File: src/rtl/layer_sequencer.sv
// layer_sequencer: steps an MLP datapath through up to MAX_LAYERS layers, loading
// each layer's descriptor, pushing its four weight bytes and awaiting completion.
module layer_sequencer #(
    parameter int MAX_LAYERS = 4,
    parameter int TIMEOUT    = 255
) (
    input  logic                          clk,
    input  logic                          reset,
    input  logic                          cfg_wr_en,
    input  logic [$clog2(MAX_LAYERS)-1:0] cfg_wr_layer,
    input  logic [1:0]                    cfg_wr_addr,
    input  logic [31:0]                   cfg_wr_data,
    input  logic [3:0]                    num_layers,
    input  logic                          start,
    input  logic                          layer_complete,
    output logic                          busy,
    output logic                          done,
    output logic                          err,
    output logic [2:0]                    layer_idx,
    output logic                          wf_reset,
    output logic                          wf_push_col0,
    output logic                          wf_push_col1,
    output logic [7:0]                    wf_data_in,
    output logic                          start_mlp,
    output logic                          weights_ready,
    output logic signed [15:0]            norm_gain,
    output logic signed [31:0]            norm_bias,
    output logic [4:0]                    norm_shift,
    output logic signed [15:0]            q_inv_scale,
    output logic signed [7:0]             q_zero_point
);
    localparam int            LW      = $clog2(MAX_LAYERS);
    localparam int            CW      = $clog2(TIMEOUT + 1);
    localparam logic [CW-1:0] TO_LAST = CW'(TIMEOUT - 1);
    localparam logic [3:0]    MAX_L   = 4'(MAX_LAYERS);

    typedef enum logic [3:0] {
        S_IDLE, S_CLR, S_PUSH, S_ARM, S_WAIT_HI, S_WAIT_LO, S_NEXT, S_FINISH, S_ERROR
    } state_t;

    state_t               r_state, w_next;
    logic [31:0]          r_tab [MAX_LAYERS][4];
    logic [2:0]           r_layer_idx;
    logic [3:0]           r_eff;
    logic [3:0]           w_eff;
    logic                 r_err;
    logic [1:0]           r_push_cnt;
    logic [CW-1:0]        r_to_cnt;
    logic [31:0]          w_weights;
    logic signed [15:0]   r_norm_gain;
    logic signed [31:0]   r_norm_bias;
    logic [4:0]           r_norm_shift;
    logic signed [15:0]   r_q_inv_scale;
    logic signed [7:0]    r_q_zero_point;

    assign w_weights = r_tab[r_layer_idx[LW-1:0]][0];

    always_comb begin
        w_eff = num_layers;
        if (num_layers == 4'd0)
            w_eff = 4'd1;
        else if (num_layers > MAX_L)
            w_eff = MAX_L;
    end

    always_comb begin
        w_next        = r_state;
        busy          = 1'b1;
        done          = 1'b0;
        wf_reset      = 1'b0;
        wf_push_col0  = 1'b0;
        wf_push_col1  = 1'b0;
        wf_data_in    = 8'd0;
        start_mlp     = 1'b0;
        weights_ready = 1'b0;
        case (r_state)
            S_IDLE: begin
                busy = 1'b0;
                if (start)
                    w_next = S_CLR;
            end
            S_CLR: begin
                wf_reset = 1'b1;
                w_next   = S_PUSH;
            end
            S_PUSH: begin
                // bytes 0,1 go to column 0, bytes 2,3 to column 1
                wf_push_col0 = ~r_push_cnt[1];
                wf_push_col1 = r_push_cnt[1];
                wf_data_in   = w_weights[{r_push_cnt, 3'b000} +: 8];
                if (r_push_cnt == 2'd3)
                    w_next = S_ARM;
            end
            S_ARM: begin
                start_mlp     = 1'b1;
                weights_ready = 1'b1;
                w_next        = S_WAIT_HI;
            end
            S_WAIT_HI: begin
                if (layer_complete)
                    w_next = S_WAIT_LO;
                else if (r_to_cnt == TO_LAST)
                    w_next = S_ERROR;
            end
            S_WAIT_LO: begin
                if (!layer_complete)
                    w_next = S_NEXT;
                else if (r_to_cnt == TO_LAST)
                    w_next = S_ERROR;
            end
            S_NEXT: begin
                if ({1'b0, r_layer_idx} == (r_eff - 4'd1))
                    w_next = S_FINISH;
                else
                    w_next = S_CLR;
            end
            S_FINISH: begin
                done   = 1'b1;
                w_next = S_IDLE;
            end
            S_ERROR: w_next = S_IDLE;
            default: w_next = S_IDLE;
        endcase
    end

    always_ff @(posedge clk) begin
        if (reset) begin
            r_state        <= S_IDLE;
            r_layer_idx    <= 3'd0;
            r_eff          <= 4'd0;
            r_err          <= 1'b0;
            r_push_cnt     <= 2'd0;
            r_to_cnt       <= '0;
            r_norm_gain    <= '0;
            r_norm_bias    <= '0;
            r_norm_shift   <= '0;
            r_q_inv_scale  <= '0;
            r_q_zero_point <= '0;
        end else begin
            r_state <= w_next;
            if (r_state == S_IDLE && start) begin
                r_eff       <= w_eff;
                r_err       <= 1'b0;
                r_layer_idx <= 3'd0;
            end
            if (r_state == S_ERROR)
                r_err <= 1'b1;
            if (r_state == S_NEXT && w_next == S_CLR)
                r_layer_idx <= r_layer_idx + 3'd1;
            r_push_cnt <= (r_state == S_PUSH) ? r_push_cnt + 2'd1 : 2'd0;
            // shared wait counter restarts on every state change
            if (w_next != r_state)
                r_to_cnt <= '0;
            else if (r_state == S_WAIT_HI || r_state == S_WAIT_LO)
                r_to_cnt <= r_to_cnt + CW'(1);
            if (r_state == S_CLR) begin
                r_norm_gain    <= r_tab[r_layer_idx[LW-1:0]][1][15:0];
                r_norm_shift   <= r_tab[r_layer_idx[LW-1:0]][1][20:16];
                r_norm_bias    <= r_tab[r_layer_idx[LW-1:0]][2];
                r_q_inv_scale  <= r_tab[r_layer_idx[LW-1:0]][3][15:0];
                r_q_zero_point <= r_tab[r_layer_idx[LW-1:0]][3][23:16];
            end
        end
    end

    always_ff @(posedge clk) begin
        if (reset) begin
            for (int i = 0; i < MAX_LAYERS; i++)
                for (int j = 0; j < 4; j++)
                    r_tab[i][j] <= 32'd0;
        end else if (cfg_wr_en && r_state == S_IDLE) begin
            r_tab[cfg_wr_layer][cfg_wr_addr] <= cfg_wr_data;
        end
    end

    assign err          = r_err;
    assign layer_idx    = r_layer_idx;
    assign norm_gain    = r_norm_gain;
    assign norm_bias    = r_norm_bias;
    assign norm_shift   = r_norm_shift;
    assign q_inv_scale  = r_q_inv_scale;
    assign q_zero_point = r_q_zero_point;
endmodule

File: config.mk
export PLATFORM = asap7
export DESIGN_NAME = layer_sequencer
export DESIGN_NICKNAME = d
export VERILOG_FILES = /design/src/rtl/layer_sequencer.sv
export SDC_FILE = /design/constraint.sdc
export NUM_CORES = 1
export LEC_CHECK = 0
export BUFFER_PORTS_ARGS = -buffer_cell BUFx2_ASAP7_75t_R
export CAP_MARGIN = 20
export CORE_ASPECT_RATIO = 0.6
export CORE_MARGIN = 1.5
export CORE_UTILIZATION = 62
export CORNER = WC
export CTS_BUF_LIST = BUFx16f_ASAP7_75t_R
export DETAILED_ROUTE_END_ITERATION = 7
export GPL_TIMING_DRIVEN = 1
export PLACE_DENSITY = 0.82
export SLEW_MARGIN = 20
export SYNTH_ARGS = -nofsm -noshare
export SYNTH_HDL_FRONTEND = slang
export SYNTH_SLANG_ARGS = --single-unit
File: constraint.sdc
# times in ps, capacitances in fF
create_clock -name clk -period 654 [get_ports clk]
set_input_delay 130.8 -clock clk [delete_from_list [all_inputs] [get_ports clk]]
set_output_delay 130.8 -clock clk [all_outputs]
set_load 3 [all_outputs]
; Word-level counts from Yosys, hierarchy flattened
; Memory sizes are Yosys's and may differ from the RTL's. A register that Yosys moved wholly into a read port is not among the register bits.
; Cells that the tools add are included.
[totals]
regBits = 99
ram_bits = 512
input_bits = 45
output_inout_bits = 96
memories = 1
[mem_list]
columns = memory, depth, width, rd, rd_ports_with_merged_regs, write_ports, line_no
row1 = r_tab, 4, 128, 1, 1, 4, 42  ; logic [31:0] r_tab [MAX_LAYERS][4];
[classes]
addsub = 4
n_lt_le_gt_ge = 3
eq_ne = 13
shift = 1
mux = 32
bitwise_logic = 3
n_reduce_logical = 12
[ops]
columns = operator, count
row1 = $mux 128, 3
row2 = $reduce_or 128->1, 1
row3 = $demux 32 s2, 1
row4 = $mux 32, 1
row5 = $shiftx 32x6->8, 1
row6 = $mux 4, 7
row7 = $pmux 4 s7, 1
row8 = $eq 4x3->1 const B, 4
row9 = $mux 1, 12
row10 = $mux 3, 3
row11 = $add 8x1->8 const B, 1
row12 = $eq 4x1->1 const B, 2
row13 = $eq 4x2->1 const B, 2
row14 = $eq 8x8->1 const B, 1
row15 = $logic_not 4->1, 2
row16 = $mux 8, 1
row17 = $mux 2, 3
row18 = $eq 3x4->1, 1
row19 = $eq 4x4->1 const B, 1
row20 = $gt 4x3->1 const B, 1
row21 = $logic_and 1x1->1, 4
row22 = $ne 4x4->1, 1
row23 = $reduce_bool 2->1, 2
row24 = $reduce_or 2->1, 2
row25 = 9 further kinds, 10

; Logic depth before layout (Yosys ltp)
; Gate-level depths: netlist of run 1.
[logic_depth]
depth_word = 9
depth_mapped = 9
mapped_depth_nobuf = 6

; Least setup slack after synthesis of run 1
; OpenSTA, ideal clock, no wires.
[synth_path]
kind = register -> output
startpoint = register (tool-made name)
endpoint = output port wf_data_in[0]
arrival_time_ps = 397.5
setup_slack_ps = 125.7
stages_incl_launch_ff = 8
n_path_buf = 3
path_cell_list = DFFHQNx1 > BUFx2 > BUFx2 > BUFx2 > OA211x2 > OR3x1 > AND3x1 > OA21x2
[synth_lines]
columns = element, line_no
row1 = to (decl), 23  ; output logic [7:0] wf_data_in,

==> results.md, run 1 <==
- 1st-pass router iterations: 4
- Longest Clk Path Bufs: 3
- Most numerous cell in the Yosys netlist: DFFHQNx1
- Post-synth top area cell: DFFHQNx1
- Slew Viols, Final: 0
- IO Pins: 141
- Worst reg2reg path endpoint: norm_gain[6]
- Nets@finish: 2746
- Final setup fails: 5
- Clock-pin transition on the worst setup and hold timing paths: 27 ps
- Run status: finished with violations
- Clock Skew: 14.23 ps
- Critical setup path kind: reg2out
- Final min period: 661.1 ps
- Distinct cells, synth: 29
- Routed wire length: 8182 um
- Syn Inst Count: 2831
- Avg Synthesized Cell Area: 0.1322 um^2
- Worst Path Max Fanout: 9
- Area share of the largest cell type after synthesis: 41.76%
- CTS tree: done
- Core area: 599.1 um^2
- Worst Hold Margin: 64.89 ps
- FF-to-FF path depth: 6
- Die area: 765.0 um^2
- Startpoint types: flop
- Largest net degree at the start of global routing: 97
- Top cells by area, synth: DFFHQNx1, OA21x2, OAI21x1, OA211x2, BUFx2
- Drt drc: 0
- Initial DRC Count: 823
- Post-synth top cells: DFFHQNx1, OA21x2, BUFx2
- Placed cell areas: 367.4 um^2
- Footprint of the multi-input gates: 176.5 um^2
- Register cell area after layout: 156.4 um^2
- Max Fclk: 1513 MHz
- WL per Instance: 2.827 um
- RSZ-0062 raised after global routing: true
- Seq cells post-synth: 536
- Pleak: 5665 nW
- Tightest Pin Transition: 267.4 ps
- GPL Wtd Cong: 0.5586
- Yosys Warn Count: 1
- Final setup margin: -7.135 ps
- Sequential fraction of the synthesis area: 41.76%
- Number of global-route vias before repair: 22880
- M2 Wirelength: 2986 um
- WL M4: 1282 um
- Worst skew pair latency: 114 ps
- Slew HR: 16.44%
- Final hold vios: 0
- VDD IR max: 2.035 mV
- CP arrival: 530 ps
- Violated checks: negative setup slack
- Final Instance Area: 381.0 um^2
- Area delta synth->final: 1.776%
- Final period utilization: 101.1%
- M3 WL: 3783 um
- Sink Count: 536
- Synth async-reset ratio: 0%
- Via Count: 25830
- Filler cell count: 2854
- Syn nets: 2876
- Worst EP required: 523 ps
- P per Cell Area: 3887 nW/um^2
- Site row count: 70
- First-pass GRT wire length: 12400 um
- Hold/Removal Path Class: in2reg
- Detailed placement HPWL: 5089 um
- Top FF cell, synth: DFFHQNx1
- Max-Cap Viols: 0
- Hold_buf cts: 0
- Ant diodes: 0
- Clk root buf: BUFx16f
- Die extent in y: 22.03 um
- Via density: 8.926
- Gr usage total: 12.43%
- Initial Util: 62.48%
- H-tree depth: 1
- I/O Buffers: 140
- Number of buffers created by CTS: 27
- Die Width: 34.72 um
- GRT overflow: 0
- Share of cells above drive strength 1: 37.42%
- Crit path to: wf_data_in[0]
- Setup slack, reg-to-reg: 25 ps
- Critical path endpoint category: output port
- Hold Crit Start: start
- Post-route ant nets: 0
- Synthesized area: 374.3 um^2
[flip-flops by register name, summed over array words and instances, names as in the netlist, 2 cells and up, named ones only]
register and cells:
q_inv_scale 16, r_tab 436, norm_bias 32, norm_shift 5, r_to_cnt 8, norm_gain 16, r_eff 3, r_state 4
r_push_cnt 2, q_zero_point 8, layer_idx 3
[per-stage QoR]
stage               TNS, ps  utilization, %  std cells  setup WS [ps]  power [mW]
detailed placement        0           61.33       2838          62.32       1.001
CTS                  -6.210           63.34       2887         -2.436       1.479
global placement          0           61.33       2838          71.49      0.9984
finish               -15.11           63.59       2894         -7.135       1.481
floorplan                 0               -       2831          125.7      0.9750
global route         -84.19           63.59       2894         -15.47       1.509
[what timing repair did]
item	4_1_cts	5_1_grt
endpoints found under the setup margin	8	8
pin swaps	2	2
resized for setup	26	18
setup buffers	3	0
gates cloned	0	5
[routing by layer]
metal	GRT usage (%)	part of all wire, %
M2	31.27	36
M3	24.11	46
M4	4.078	16
M5	1.159	1.6
M6	0	0
M7	0	0
[area by class of cell]
type | count | area share, %
clock inverters | 18 | 0.4363
clock buffers | 28 | 2.358
flip-flops and latches | 536 | 41.04
inverters | 272 | 3.165
well taps | 176 | 1.347
multi-input cells | 1644 | 46.34
repair buffers | 220 | 5.308
[worst max-delay path: stages (launching register included)]
cell      delay [ps]
DFFHQNx3         119
BUFx12f           44
BUFx12f           35
OA211x2           49
OR3x1             55
AND3x1            35
OA21x2            41
BUFx6f            29
[cell usage in the layout, fill, tap and decap left out, types with 8 or more instances in the layout]
master / n
BUFx3: 18
DFFHQNx1: 534
AND3x1: 36
BUFx2: 153
AO21x1: 35
OAI21x1: 271
INVx2: 8
BUFx6f: 22
NAND2x1: 159
AOI211x1: 78
OR3x1: 150
OA211x2: 223
INVx1: 270
OA21x2: 417
NAND2x2: 8
BUFx16f: 29
AO32x1: 141
BUFx5: 16
AND2x2: 89
NOR2x1: 10
[power breakdown]
group          total (mW)  internal, mW  switching [mW]
Clock               0.506         0.240           0.265
Sequential          0.814         0.802          0.0111
Combinational       0.160        0.0646          0.0919
Total                1.48          1.11           0.368
[how the worst min path moves through the flow]
stage | endpoint | slack (ps) | cells past startpoint
final | err | 65 | 3
after global routing | err | 65 | 3
after CTS | err | 59 | 3
after detailed placement | layer_idx[2] | 79 | 1
after global placement | layer_idx[2] | 76 | 1
after floorplan | layer_idx[2] | 74 | 1
[cell families (layout without fill, tap and decap cells)]
group	count (synthesis)	after routing	share of synthesized area [%]
AO/OA/AOI/OAI	1170	1170	35.78
buffers and inverters	651	538	11.08
flip-flops	536	536	41.76
AND/OR/NAND/NOR	468	468	11.12
XOR/XNOR	6	6	0.2571
(Power assumes the default switching activity.)
==> run 2: changes to the inputs <==
--- a/config.mk
+++ b/config.mk
@@ -8,13 +8,12 @@
 export BUFFER_PORTS_ARGS = -buffer_cell BUFx2_ASAP7_75t_R
 export CAP_MARGIN = 20
 export CORE_ASPECT_RATIO = 0.6
-export CORE_MARGIN = 1.5
-export CORE_UTILIZATION = 62
+export CORE_MARGIN = 1
+export CORE_UTILIZATION = 35
 export CORNER = WC
 export CTS_BUF_LIST = BUFx16f_ASAP7_75t_R
 export DETAILED_ROUTE_END_ITERATION = 7
 export GPL_TIMING_DRIVEN = 1
-export PLACE_DENSITY = 0.82
 export SLEW_MARGIN = 20
 export SYNTH_ARGS = -nofsm -noshare
 export SYNTH_HDL_FRONTEND = slang
==> results.md, run 2 (synthesis results as in run 1) <==
- Site row count: 93
- Number of buffers created by CTS: 29
- Sink Count: 536
- Commonest non-fill, non-tap cell in the layout: DFFHQNx1
- Final hold vios: 0
- Share of cells above drive strength 1: 37.96%
- IO Pins: 141
- Run status: finished with violations
- Via density: 8.819
- Max Fclk: 1497 MHz
- Post-route ant nets: 0
- CP arrival: 537 ps
- Power Total: 1.533 mW
- Final min period: 667.9 ps
- Drt drc: 0
- Final setup fails: 8
- GRT overflow: 0
- Die extent in y: 27.33 um
- Worst skew pair latency: 119 ps
- Startpoint types: flop
- VDD IR max: 2.058 mV
- Gr busiest metal: M2
- Clock-pin transition on the worst setup and hold timing paths: 23 ps
- WL per Instance: 3.128 um
- Initial DRC Count: 814
- Hold_buf cts: 0
- P per Cell Area: 3960 nW/um^2
- Tightest Pin Transition: 246.7 ps
- M2 Use GR: 23.56%
- DP Worst Slack: 59.33 ps
- M4 usage: 2.470%
- Max-Cap Viols: 0
- Largest net degree at the start of global routing: 97
- Nets@finish: 2762
- Most frequent cells in the layout: DFFHQNx1, OA21x2, OAI21x1
- Worst Path Max Fanout: 13
- Detailed placement HPWL: 5815 um
- Clock Skew: 15.97 ps
- FF-to-FF path depth: 6
- Hold/Removal Path Class: in2reg
- Longest Clk Path Bufs: 3
- Max FFs per register: 436
- First-pass GRT wire length: 13650 um
- I/O Buffers: 140
- Number of global-route vias before repair: 22780
- Most flops, register: r_tab
- Initial Util: 35.35%
- Ant diodes: 0
- Slew Viols, Final: 0
- Hold-critical path depth: 2
- Die Width: 44.22 um
- Filler cell count: 4705
- CTS tree: done
- Worst EP required: 523 ps
- RSZ-0062 raised after global routing: true
- H-tree depth: 1
- GPL Wtd Cong: 0.5550
- Area delta synth->final: 3.443%
- Die area: 1209 um^2
- 1st-pass router iterations: 4
- Final setup margin: -13.86 ps
- Critical path endpoint category: output port
- Clk root buf: BUFx16f
- Critical setup path kind: reg2out
- Gr usage total: 8.965%
- Routed wire length: 9299 um
- Final period utilization: 102.1%
- Violated checks: negative setup slack
- Pleak: 5775 nW
- Slew HR: 22.91%
- Core area: 1059 um^2
- Via Count: 26220
- M3 GRT Util: 16.72%
[run 2: cell count changes in the layout (fill, tap and decap cells not counted), moves of 4 or more]
cell     before  now
BUFx12f       6   10
BUFx16f      29   34
BUFx6f       22   30
BUFx2       153  165
INVx3         3    7
BUFx3        18    8
[run 2: metrics by stage]
step                      std cells  hold slack [ps]  instance area (um^2)  utilization (%)  setup TNS (ps)
after global placement         2903            76.26                 370.2            34.96               0
after detailed placement       2903            76.71                 370.2            34.96               0
final                          2973            39.61                 387.2            36.56          -86.77
after global routing           2973            33.03                 387.2            36.56          -210.2
after floorplan                2831            74.08                 374.3                -               0
after CTS                      2964            30.66                 385.1            36.36          -139.7
[run 2: cell type report]
class / count / area [um^2] / share of cell area (%)
flip-flops and latches: 536 / 156.4 / 40.38
well taps: 233 / 6.794 / 1.755
clock buffers: 32 / 10.26 / 2.651
multi-input cells: 1644 / 176.6 / 45.60
clock inverters: 22 / 2.085 / 0.5385
repair buffers: 234 / 23.05 / 5.953
inverters: 272 / 12.09 / 3.122
[run 2: worst max-delay path, cell delays in order (launching register included)]
cell	delay (ps)
DFFHQNx3	128
BUFx12f	47
BUFx12f	35
OA211x2	51
OR3x1	47
AND3x1	33
OA21x2	44
BUFx6f	29
[run 2: what timing repair did]
| item | in CTS | in global routing |
|---|---|---|
| setup endpoints to repair | 8 | 10 |
| gates cloned | 4 | 2 |
| setup buffers | 3 | 1 |
| hold endpoints to repair | 0 | 0 |
| pin swaps | 3 | 3 |
| gates resized for setup | 40 | 7 |
[run 2: layer usage]
layer  share of wire, %  vias to the layer above  wire [um]
M7                    0                        -          0
M6                    0                        0          0
M5                  1.8                        0        164
M4                   11                      150       1032
M3                   45                     1681       4149
M2                   42                    14790       3952
M1                    -                     9604          -
[run 2: worst paths after layout]
path | from | to | slack, ps
setup / recovery | flop | wf_data_in[3] | -14
hold / removal | reset | r_state[1] | 40
setup reg to reg | flop | norm_bias[17] | 83
hold reg to reg | layer_idx[2] | layer_idx[2] | 77
[run 2: report_power, final]
| group | total [mW] | switching (mW) | leakage, nW | internal (mW) |
|---|---|---|---|---|
| sequential | 0.814 | 0.0107 | 1370 | 0.802 |
| clock | 0.552 | 0.278 | 252 | 0.274 |
| combinational | 0.167 | 0.0959 | 4150 | 0.0666 |
